--- src/rtl/enet_rx_cfg_sync_pkg.sv ---
// Shared constants for the ENET RX configuration block: register bit
// positions, the RCR reset value and the commit FSM state type.
package enet_pkg;

    // RCR bit positions
    localparam int unsigned RCR_NLC    = 30;
    localparam int unsigned RCR_CFEN   = 15;
    localparam int unsigned RCR_CRCFWD = 14;
    localparam int unsigned RCR_PAUFWD = 13;
    localparam int unsigned RCR_PADEN  = 12;
    localparam int unsigned RCR_FCE    = 5;
    localparam int unsigned RCR_BC_REJ = 4;
    localparam int unsigned RCR_PROM   = 3;
    localparam int unsigned RCR_DRT    = 1;

    // Bits of RCR that are backed by storage; all others read 0
    localparam logic [31:0] RCR_MASK =
        (32'd1 << RCR_NLC)    | (32'd1 << RCR_CFEN)   | (32'd1 << RCR_CRCFWD) |
        (32'd1 << RCR_PAUFWD) | (32'd1 << RCR_PADEN)  | (32'd1 << RCR_FCE)    |
        (32'd1 << RCR_BC_REJ) | (32'd1 << RCR_PROM)   | (32'd1 << RCR_DRT);

    localparam logic [31:0] RCR_RST = '0;

    // ECR bit positions
    localparam int unsigned ECR_MAX_FL_LSB = 16;
    localparam int unsigned ECR_MII_SEL    = 3;
    localparam int unsigned ECR_ETHER_EN   = 1;
    localparam int unsigned ECR_RESET      = 0;

    // SYNCED: active matches shadow; WAIT: a commit is outstanding
    typedef enum logic {
        CFG_SYNCED = 1'b0,
        CFG_WAIT   = 1'b1
    } cfg_state_e;

endpackage

--- src/rtl/enet_cfg_field.sv ---
// One configuration field: a shadow register written by the host and an
// active register loaded from the shadow on commit. clr returns both to RST.
module enet_cfg_field #(
    parameter int unsigned   W   = 1,
    parameter logic [W-1:0]  RST = '0
) (
    input  logic         clk,
    input  logic         rst_n,
    input  logic         clr,
    input  logic         wen,
    input  logic [W-1:0] wdata,
    input  logic         commit,
    output logic [W-1:0] shadow,
    output logic [W-1:0] active
);

    logic [W-1:0] shadow_q, shadow_d;
    logic [W-1:0] active_q, active_d;

    // Next-state: clear wins, commit copies the pre-write shadow value
    always_comb begin
        shadow_d = shadow_q;
        active_d = active_q;
        if (clr) begin
            shadow_d = RST;
            active_d = RST;
        end else begin
            if (commit) active_d = shadow_q;
            if (wen)    shadow_d = wdata;
        end
    end

    // Shadow/active storage
    always_ff @(posedge clk or negedge rst_n) begin
        if (!rst_n) begin
            shadow_q <= RST;
            active_q <= RST;
        end else begin
            shadow_q <= shadow_d;
            active_q <= active_d;
        end
    end

    assign shadow = shadow_q;
    assign active = active_q;

endmodule

--- src/rtl/enet_rx_cfg_sync.sv ---
// Frame-safe RCR/ECR configuration: host writes land in shadow registers,
// and the whole active configuration is updated together between frames.
module enet_rx_cfg_sync
    import enet_pkg::*;
#(
    parameter int unsigned MAX_FL_W   = 14,
    parameter int unsigned MAX_FL_RST = 1518,
    parameter int unsigned MIN_FL     = 64
) (
    input  logic                rx_clk,
    input  logic                rst_n,
    input  logic                rcr_wen,
    input  logic                ecr_wen,
    input  logic [31:0]         reg_wdata,
    input  logic                rx_frame_busy,
    output logic [31:0]         rcr_rdata,
    output logic [31:0]         ecr_rdata,
    output logic                cfg_pending,
    output logic                ether_en,
    output logic                drt,
    output logic                mii_select,
    output logic                nlc,
    output logic                cfen,
    output logic                crcfwd,
    output logic                paufwd,
    output logic                paden,
    output logic                fce,
    output logic                bc_rej,
    output logic                prom,
    output logic [MAX_FL_W-1:0] max_fl,
    output logic                rx_stopped,
    output logic                soft_rst
);

    localparam logic [MAX_FL_W-1:0] MAX_FL_RST_W = MAX_FL_W'(MAX_FL_RST);
    localparam logic [MAX_FL_W-1:0] MIN_FL_W     = MAX_FL_W'(MIN_FL);

    cfg_state_e state_q, state_d;
    logic       rx_stopped_q, rx_stopped_d;
    logic       soft_rst_q, soft_rst_d;

    logic srst, any_wen, commit, rcr_we, ecr_we;
    logic ether_en_next;

    logic [31:0]         rcr_shadow, rcr_active;
    logic                ether_en_shadow, ether_en_active;
    logic                mii_sel_shadow, mii_sel_active;
    logic [MAX_FL_W-1:0] max_fl_shadow, max_fl_active;
    logic [MAX_FL_W-1:0] max_fl_wr, max_fl_clamped;
    logic                unused_bits;

    // Strobe decode; a commit is only allowed on a quiet edge outside a frame
    always_comb begin
        srst          = ecr_wen & reg_wdata[ECR_RESET];
        any_wen       = rcr_wen | ecr_wen;
        rcr_we        = rcr_wen & ~srst;
        ecr_we        = ecr_wen & ~srst;
        commit        = (state_q == CFG_WAIT) & ~rx_frame_busy & ~any_wen & ~srst;
        max_fl_wr     = reg_wdata[ECR_MAX_FL_LSB +: MAX_FL_W];
        max_fl_clamped = (max_fl_wr < MIN_FL_W) ? MIN_FL_W : max_fl_wr;
        ether_en_next = srst   ? 1'b0 :
                        commit ? ether_en_shadow : ether_en_active;
    end

    // RCR fields: one register pair per implemented bit, others tied to 0
    for (genvar i = 0; i < 32; i++) begin : g_rcr
        if (RCR_MASK[i]) begin : g_fld
            enet_cfg_field #(.W(1), .RST(RCR_RST[i])) u_fld (
                .clk    (rx_clk),
                .rst_n  (rst_n),
                .clr    (srst),
                .wen    (rcr_we),
                .wdata  (reg_wdata[i]),
                .commit (commit),
                .shadow (rcr_shadow[i]),
                .active (rcr_active[i])
            );
        end else begin : g_tie
            assign rcr_shadow[i] = 1'b0;
            assign rcr_active[i] = 1'b0;
        end
    end

    enet_cfg_field #(.W(1), .RST(1'b0)) u_ether_en (
        .clk    (rx_clk),
        .rst_n  (rst_n),
        .clr    (srst),
        .wen    (ecr_we),
        .wdata  (reg_wdata[ECR_ETHER_EN]),
        .commit (commit),
        .shadow (ether_en_shadow),
        .active (ether_en_active)
    );

    enet_cfg_field #(.W(1), .RST(1'b0)) u_mii_sel (
        .clk    (rx_clk),
        .rst_n  (rst_n),
        .clr    (srst),
        .wen    (ecr_we),
        .wdata  (reg_wdata[ECR_MII_SEL]),
        .commit (commit),
        .shadow (mii_sel_shadow),
        .active (mii_sel_active)
    );

    enet_cfg_field #(.W(MAX_FL_W), .RST(MAX_FL_RST_W)) u_max_fl (
        .clk    (rx_clk),
        .rst_n  (rst_n),
        .clr    (srst),
        .wen    (ecr_we),
        .wdata  (max_fl_clamped),
        .commit (commit),
        .shadow (max_fl_shadow),
        .active (max_fl_active)
    );

    // Commit FSM next state and pulse generation
    always_comb begin
        state_d = state_q;
        if (srst)         state_d = CFG_SYNCED;
        else if (any_wen) state_d = CFG_WAIT;
        else if (commit)  state_d = CFG_SYNCED;
        rx_stopped_d = ether_en_active & ~ether_en_next;
        soft_rst_d   = srst;
    end

    // Commit FSM state and registered pulses
    always_ff @(posedge rx_clk or negedge rst_n) begin
        if (!rst_n) begin
            state_q      <= CFG_SYNCED;
            rx_stopped_q <= 1'b0;
            soft_rst_q   <= 1'b0;
        end else begin
            state_q      <= state_d;
            rx_stopped_q <= rx_stopped_d;
            soft_rst_q   <= soft_rst_d;
        end
    end

    // Readback assembly from shadow state
    always_comb begin
        ecr_rdata = '0;
        ecr_rdata[ECR_MAX_FL_LSB +: MAX_FL_W] = max_fl_shadow;
        ecr_rdata[ECR_MII_SEL]                = mii_sel_shadow;
        ecr_rdata[ECR_ETHER_EN]               = ether_en_shadow;
    end

    assign rcr_rdata   = rcr_shadow;
    assign cfg_pending = (state_q == CFG_WAIT);
    assign ether_en    = ether_en_active;
    assign mii_select  = mii_sel_active;
    assign max_fl      = max_fl_active;
    assign drt         = rcr_active[RCR_DRT];
    assign nlc         = rcr_active[RCR_NLC];
    assign cfen        = rcr_active[RCR_CFEN];
    assign crcfwd      = rcr_active[RCR_CRCFWD];
    assign paufwd      = rcr_active[RCR_PAUFWD];
    assign paden       = rcr_active[RCR_PADEN];
    assign fce         = rcr_active[RCR_FCE];
    assign bc_rej      = rcr_active[RCR_BC_REJ];
    assign prom        = rcr_active[RCR_PROM];
    assign rx_stopped  = rx_stopped_q;
    assign soft_rst    = soft_rst_q;

    assign unused_bits = ^{reg_wdata, rcr_active};

endmodule
--- config.mk ---
export PLATFORM = asap7
export DESIGN_NAME = enet_rx_cfg_sync
export DESIGN_NICKNAME = d
export VERILOG_FILES = /design/src/rtl/enet_rx_cfg_sync_pkg.sv /design/src/rtl/enet_cfg_field.sv /design/src/rtl/enet_rx_cfg_sync.sv
export SDC_FILE = /design/constraint.sdc
export NUM_CORES = 1
export LEC_CHECK = 0
export ABC_AREA = 1
export BUFFER_PORTS_ARGS = -buffer_cell BUFx2_ASAP7_75t_R
export CAP_MARGIN = 20
export CORE_AREA = 1 1 11.5 10.7
export CORNER = TC
export CTS_CLUSTER_DIAMETER = 40
export DETAILED_ROUTE_END_ITERATION = 10
export DIE_AREA = 0 0 12.5 11.7
export MAX_ROUTING_LAYER = M5
export PLACE_DENSITY = 0.77
export SLEW_MARGIN = 20
export SYNTH_ARGS = -nofsm -noshare
export SYNTH_HDL_FRONTEND = slang
export SYNTH_SLANG_ARGS = --single-unit
export TNS_END_PERCENT = 30
--- constraint.sdc ---
# times in ps, capacitances in fF
create_clock -name rx_clk -period 225 [get_ports rx_clk]
set_clock_uncertainty 20 [all_clocks]
set_input_delay 45 -clock rx_clk [delete_from_list [all_inputs] [get_ports rx_clk]]
set_output_delay 45 -clock rx_clk [all_outputs]
set_load 2 [all_outputs]
==> impl_metrics.toml, run 1 <==
[global_routing]
grt_first_pass_wirelength_mm = 1.397
gr-total-overflow = 0
grt_pass1_vias = 3066
grt_use_total_pct = 9.698
grt_max_degree = 27

[finish]
area_delta_synth_final_pct = 43.43
nets = 541
fin_util_pct = 56.37
diodes = 0
layout-drive-gt1-share_pct = 38.42
final_area_um2 = 55.52
nFillCells = 525

[logic_synthesis]
avgSynthCellArea_um2 = 0.1335
synth_top_cell_by_area = "DFFASRHQNx1"
yosys-top-cells-area = "DFFASRHQNx1 52%, BUFx2 10%, NOR2x1 8.1%"
synth-seq-cells = 53
synth_area_um2 = 38.71
synth-seq-area-share_pct = 51.90
synth_top_area_share_pct = 51.90
yosysUniqueCellTypes = 20
syn_inst = 290
yosys_warnings = 1

[route]
final_antenna_net_count = 0
first_pass_iters = 3
vias_per_cell = 5.339
post_drt_wl_per_cell_um = 1.551
drc_errors = 0
totalWireLength_um = 892
drtIter0Drc = 72
dr_total_vias = 3070

[power_and_ir_drop]
combPwrFrac_pct = 33.3
power.internal_uw = 345.5
netSwitchingPower_uw = 185.0
p_total_uw = 530.5
pwr-share-seq_pct = 44.3
peakVddDrop_mv = 2.943
netSwitchingFraction_pct = 34.87
p_leak_nw = 41.93
power_density_nw_per_um2 = 9554
clockPowerShare_pct = 22.4

[critical_path]
worstSetupEndpointType = "primary output"
r2r_start = "cfg_pending$_DFFE_PN0P_"
cp.required_ps = 160
r2r_slack_ps = 2
worstSetupPathType = "register to primary output"
critPathArrivalTime_ps = 171
path_depth = 2
crit_family = "flip-flops"
r2r-end = "g_rcr[4].g_fld.u_fld.active$_DFFE_PN0P_"
endpoint = "cfg_pending"
path_cells = "INVx1 -> BUFx3"
slowest_delay_ps = 73
crit_path_start = "cfg_pending$_DFFE_PN0P_"
start_kind = "register"
path_max_fanout = 2
path_buf_inv = 2
crit_slowest_cell = "DFFASRHQNx1"
rr_worst_depth = 5

[outcome]
violations = "negative setup slack"
status = "finished with violations"

[clock_network]
cts.sinks = 53
clk_pin_slew_ps = 45
clockBufferDepth = 2
cts_buffers = 5
clockRootBuffer = "BUFx2"
cts_tree = "done"
cts_max_level = 2
clk_latency_ps = 57

[floorplan]
fp.dieArea_um2 = 146.3
die_w_um = 12.50
start_util_pct = 39.30
die_y_um = 11.70
row_count = 35
io_pins = 129
core_area_um2 = 98.49

[timing]
slew_headroom_pct = 75.17
period_needed_ps = 235.7
setup_violations = 35
rsz0062_at_grt = "yes"
hold_viol_final = 0
worstMarginPinSlew_ps = 79.45
final-max-slew-violation-count = 0
post-route-period-util_pct = 104.8
fmax_mhz = 4242
finalWorstSetupSlack_ps = -10.71

[placed_design]
placed_cell_area_um2 = 47.44
place_congestion = 0.5793
hpwl_um = 650.3
io_buffers = 81
place_ws_ps = -2.831

[worst_hold_path]
hp-class = "primary input to register"
hp-start = "ecr_wen"
hold_depth = 4

[flow_run]
cap_violations = 0
==> worst min path at each step <==
stage,endpoint
floorplan,u_max_fl.active[10]$_DFFE_PN1P_
global placement,u_max_fl.active[10]$_DFFE_PN1P_
detailed placement,u_max_fl.shadow[8]$_DFFE_PN1P_
CTS,u_max_fl.shadow[11]$_DFFE_PN0P_
global route,soft_rst$_DFF_PN0_
finish,soft_rst$_DFF_PN0_
==> cell usage after synthesis, drive strengths merged <==
| cell type | instances |
|---|---|
| AND3 | 10 |
| AOI21 | 10 |
| DFFASRHQN | 53 |
| TIEHI | 1 |
| AO22 | 6 |
| NOR2 | 36 |
| OAI21 | 7 |
| AND2 | 1 |
| BUF | 58 |
| TIELO | 1 |
| AO21 | 27 |
| INV | 62 |
| NOR3 | 1 |
| NAND2 | 10 |
| OA21 | 4 |
| AOI22 | 3 |
==> power groups by stage <==
| stage | clock network [mW] | logic, mW | registers (mW) |
|---|---|---|---|
| final | 0.119 | 0.177 | 0.235 |
| after detailed placement | 0 | 0.130 | 0.244 |
| after floorplan | 0 | 0.0971 | 0.242 |
| after global placement | 0 | 0.128 | 0.243 |
| after global routing | 0.128 | 0.186 | 0.236 |
| after CTS | 0.121 | 0.162 | 0.235 |
==> stage by stage <==
step / hold WS, ps / setup TNS [ps] / instances
3_3_place_gp: 37.88 / 0 / 486
2_1_floorplan: -1.668 / 0 / 380
6_report: 5.738 / -199.8 / 575
3_5_place_dp: 38.01 / -4.584 / 486
4_1_cts: 0.1436 / -299.9 / 555
5_1_grt: 3.641 / -571.1 / 575
==> cells in the final DEF (no fill, tap or decap), types with 5 or more instances in the layout <==
cell type and instances:
TIELOx1 39, BUFx2 81, OAI21x1 7, BUFx3 95
NOR2x1 36, AOI21x1 10, BUFx6f 5, AND3x1 10
AO22x1 6, NAND2x1 8, AO21x1 26, DFFASRHQNx1 53
INVx1 59, TIEHIx1 53
==> registers in the layout, indices dropped and copies added (netlist names), 9 cells and up <==
| register | count |
|---|---|
| g_rcr.g_fld.u_fld.active | 9 |
| g_rcr.g_fld.u_fld.shadow | 9 |
| u_max_fl.active | 14 |
| u_max_fl.shadow | 14 |
==> logic make-up (layout without fill, tap and decap cells) <==
logic type             count (synthesis)  in the layout  synth area share (%)
buffers and inverters                120            245                 18.79
and+or+nand+nor                       58             58                 13.60
AOI/OAI and AO/OA                     57             57                 15.48
other                                  2             92                0.2260
DFF                                   53             53                 51.90
==> area by class of cell <==
type | instances | area, um2 | share of cell area (%)
Tie cell | 92 | 4.024 | 7.248
Clock buffer | 8 | 0.5832 | 1.050
Sequential cell | 53 | 20.09 | 36.19
Multi-Input combinational cell | 115 | 11.26 | 20.27
Tap cell | 70 | 2.041 | 3.676
Timing Repair Buffer | 175 | 14.74 | 26.55
Inverter | 62 | 2.785 | 5.016
==> routing by layer <==
metal | wire (um) | GRT usage (%)
M2 | 305 | 15.42
M3 | 426 | 15.18
M4 | 97 | 3.069
M5 | 62 | 2.817
M6 | 0 | -
M7 | 0 | -
==> tightest hold or removal path, cell delays in order <==
cell     delay, ps
BUFx2           20
NAND2x2         13
BUFx2           19
INVx4            8
==> timing repair <==
| item | in CTS | in global routing |
|---|---|---|
| hold endpoints to repair | 35 | 1 |
| endpoints found under the setup margin | 48 | 64 |
| gates resized for setup | 50 | 9 |
| setup buffers | 17 | 19 |
| hold buffers | 44 | 1 |
Note: power is estimated with default switching activity, not from simulation.
==> run 2, diff against run 1 <==
==> constraint.sdc (replaced) <==
# times in ps, capacitances in fF
create_clock -name rx_clk -period 222 [get_ports rx_clk]
set_clock_uncertainty 20 [all_clocks]
set_input_delay 0 -clock rx_clk [delete_from_list [all_inputs] [get_ports rx_clk]]
set_output_delay 0 -clock rx_clk [all_outputs]
set_load 2 [all_outputs]
==> run 2 against run 1 <==
  * The flow now finishes without violations
  * Core utilization rose by 0.78 points
  * Combinational power down 4%
  * Count of clock-buffer cells in the layout unchanged
  * Design area grew 1.4%
  * Non-clock buffer count rose by 30
  * Worst setup slack gained 17 ps
  * Cell count up 5.2%
  * Sequential cell count unchanged
  * Wire length increased by 2.8%
  * Sequential share of layout area down 0.50 points
  * Hold slack got worse by 4.3 ps
==> impl_metrics.toml, run 2 (same netlist as run 1, synthesis figures left out) <==
[floorplan]
die_w_um = 12.50
row_count = 35
core_area_um2 = 98.49
io_pins = 129
die_y_um = 11.70
start_util_pct = 39.30
fp.dieArea_um2 = 146.3

[critical_path]
worstSetupEndpointType = "register"
start_kind = "register"
cp.required_ps = 242
r2r_slack_ps = 6
r2r_start = "cfg_pending$_DFFE_PN0P_"
r2r-end = "u_max_fl.active[8]$_DFFE_PN1P_"
worstSetupPathType = "register to register"
path_max_fanout = 14
rr_worst_depth = 5
critPathArrivalTime_ps = 236

[clock_network]
clockBufferDepth = 2
cts_tree = "done"
cts_buffers = 5
clockRootBuffer = "BUFx2"
cts_max_level = 2
clk_latency_ps = 57
clk_pin_slew_ps = 45
cts.sinks = 53

[placed_design]
place_inst = 483
io_buffers = 81
place_congestion = 0.5815
hpwl_um = 620
place_ws_ps = 9.557

[outcome]
status = "complete, no violations"

[route]
final_antenna_net_count = 0
totalWireLength_um = 917
drtIter0Drc = 38
drc_errors = 0
first_pass_iters = 2
dr_total_vias = 3127
post_drt_wl_per_cell_um = 1.516
vias_per_cell = 5.169

[power_and_ir_drop]
peakVddDrop_mv = 3.569
p_leak_nw = 39.33
power_density_nw_per_um2 = 9403

[finish]
layout-drive-gt1-share_pct = 41.50
diodes = 0
fin_util_pct = 57.16
layout_commonest_cell = "BUFx2"
fin_cells = 605
nets = 571
area_delta_synth_final_pct = 45.42
final_cell_mix = "202 x BUFx2, 61 x INVx1, 53 x DFFASRHQNx1, 53 x TIEHIx1, 39 x TIELOx1"

[global_routing]
gr-total-overflow = 0
grt_pass1_vias = 3253
grt_max_degree = 54
grt_first_pass_wirelength_mm = 1.476
grt_use_total_pct = 10.23

[timing]
final-max-slew-violation-count = 0
hold_viol_final = 0
finalWorstSetupSlack_ps = 6.315
setup_violations = 0
post-route-period-util_pct = 97.16
rsz0062_at_grt = "yes"
fmax_mhz = 4636
period_needed_ps = 215.7
slew_headroom_pct = 68.51
worstMarginPinSlew_ps = 100.8
holdWs_ps = 1.485

[worst_hold_path]
hp-start = "reg_wdata[26]"
min_to = "u_max_fl.shadow[10]$_DFFE_PN1P_"
hold_depth = 7
hp-class = "primary input to register"

[flow_run]
cap_violations = 0
[run 2: critical path, stage by stage (launching register included)]
cell,delay [ps]
DFFASRHQNx1,70
NOR2x1,24
NAND2x2,23
BUFx12f,27
NOR2x1,15
AOI21x1,13
[run 2: what timing repair did]
action,4_1_cts,5_1_grt
hold buffers,104,10
setup buffers,0,0
setup endpoints to repair,0,16
hold endpoints to repair,106,19
[run 2: routing by layer]
| metal | up-vias | share of wire, % | routed length, um | track usage, % |
|---|---|---|---|---|
| M2 | 1607 | 34 | 309 | 16.54 |
| M4 | 78 | 11 | 102 | 3.013 |
| M6 | 0 | 0 | 0 | - |
| M7 | - | 0 | 0 | - |
| M5 | 0 | 6.9 | 63 | 2.703 |
| M3 | 222 | 48 | 442 | 16.19 |
| M1 | 1220 | - | - | - |
[run 2: how the worst max path moves through the flow]
stage                                 endpoint               startpoint
4_1_cts         u_max_fl.active[2]$_DFFE_PN1P_  cfg_pending$_DFFE_PN0P_
3_3_place_gp   u_max_fl.active[10]$_DFFE_PN1P_  cfg_pending$_DFFE_PN0P_
3_5_place_dp    u_max_fl.active[2]$_DFFE_PN1P_  cfg_pending$_DFFE_PN0P_
6_report        u_max_fl.active[8]$_DFFE_PN1P_  cfg_pending$_DFFE_PN0P_
2_1_floorplan   u_max_fl.active[6]$_DFFE_PN1P_  cfg_pending$_DFFE_PN0P_
5_1_grt         u_max_fl.active[8]$_DFFE_PN1P_  cfg_pending$_DFFE_PN0P_
[run 2: area by class of cell]
type | count | area (um2)
sequential | 53 | 20.09
clock buffer | 8 | 0.5832
fill | 524 | 42.19
tap | 70 | 2.041
timing repair buffer | 205 | 15.54
multi-input combinational | 115 | 11.26
inverter | 62 | 2.756
tie | 92 | 4.024
[run 2: power by group]
| part | switching (mW) | total, mW | internal (mW) | leakage (nW) |
|---|---|---|---|---|
| sequential | 0.0121 | 0.239 | 0.227 | 8.87 |
| clock | 0.0834 | 0.120 | 0.0363 | 0.546 |
| combinational | 0.0917 | 0.170 | 0.0786 | 29.9 |
[run 2: metrics by stage]
step | setup TNS (ps) | total power, mW | cell area [um2]
floorplan | 0 | 0.3441 | 42.65
global placement | 0 | 0.3751 | 47.12
detailed placement | 0 | 0.3766 | 47.12
CTS | 0 | 0.5260 | 55.39
global route | -7.842 | 0.5500 | 56.29
finish | 0 | 0.5293 | 56.29
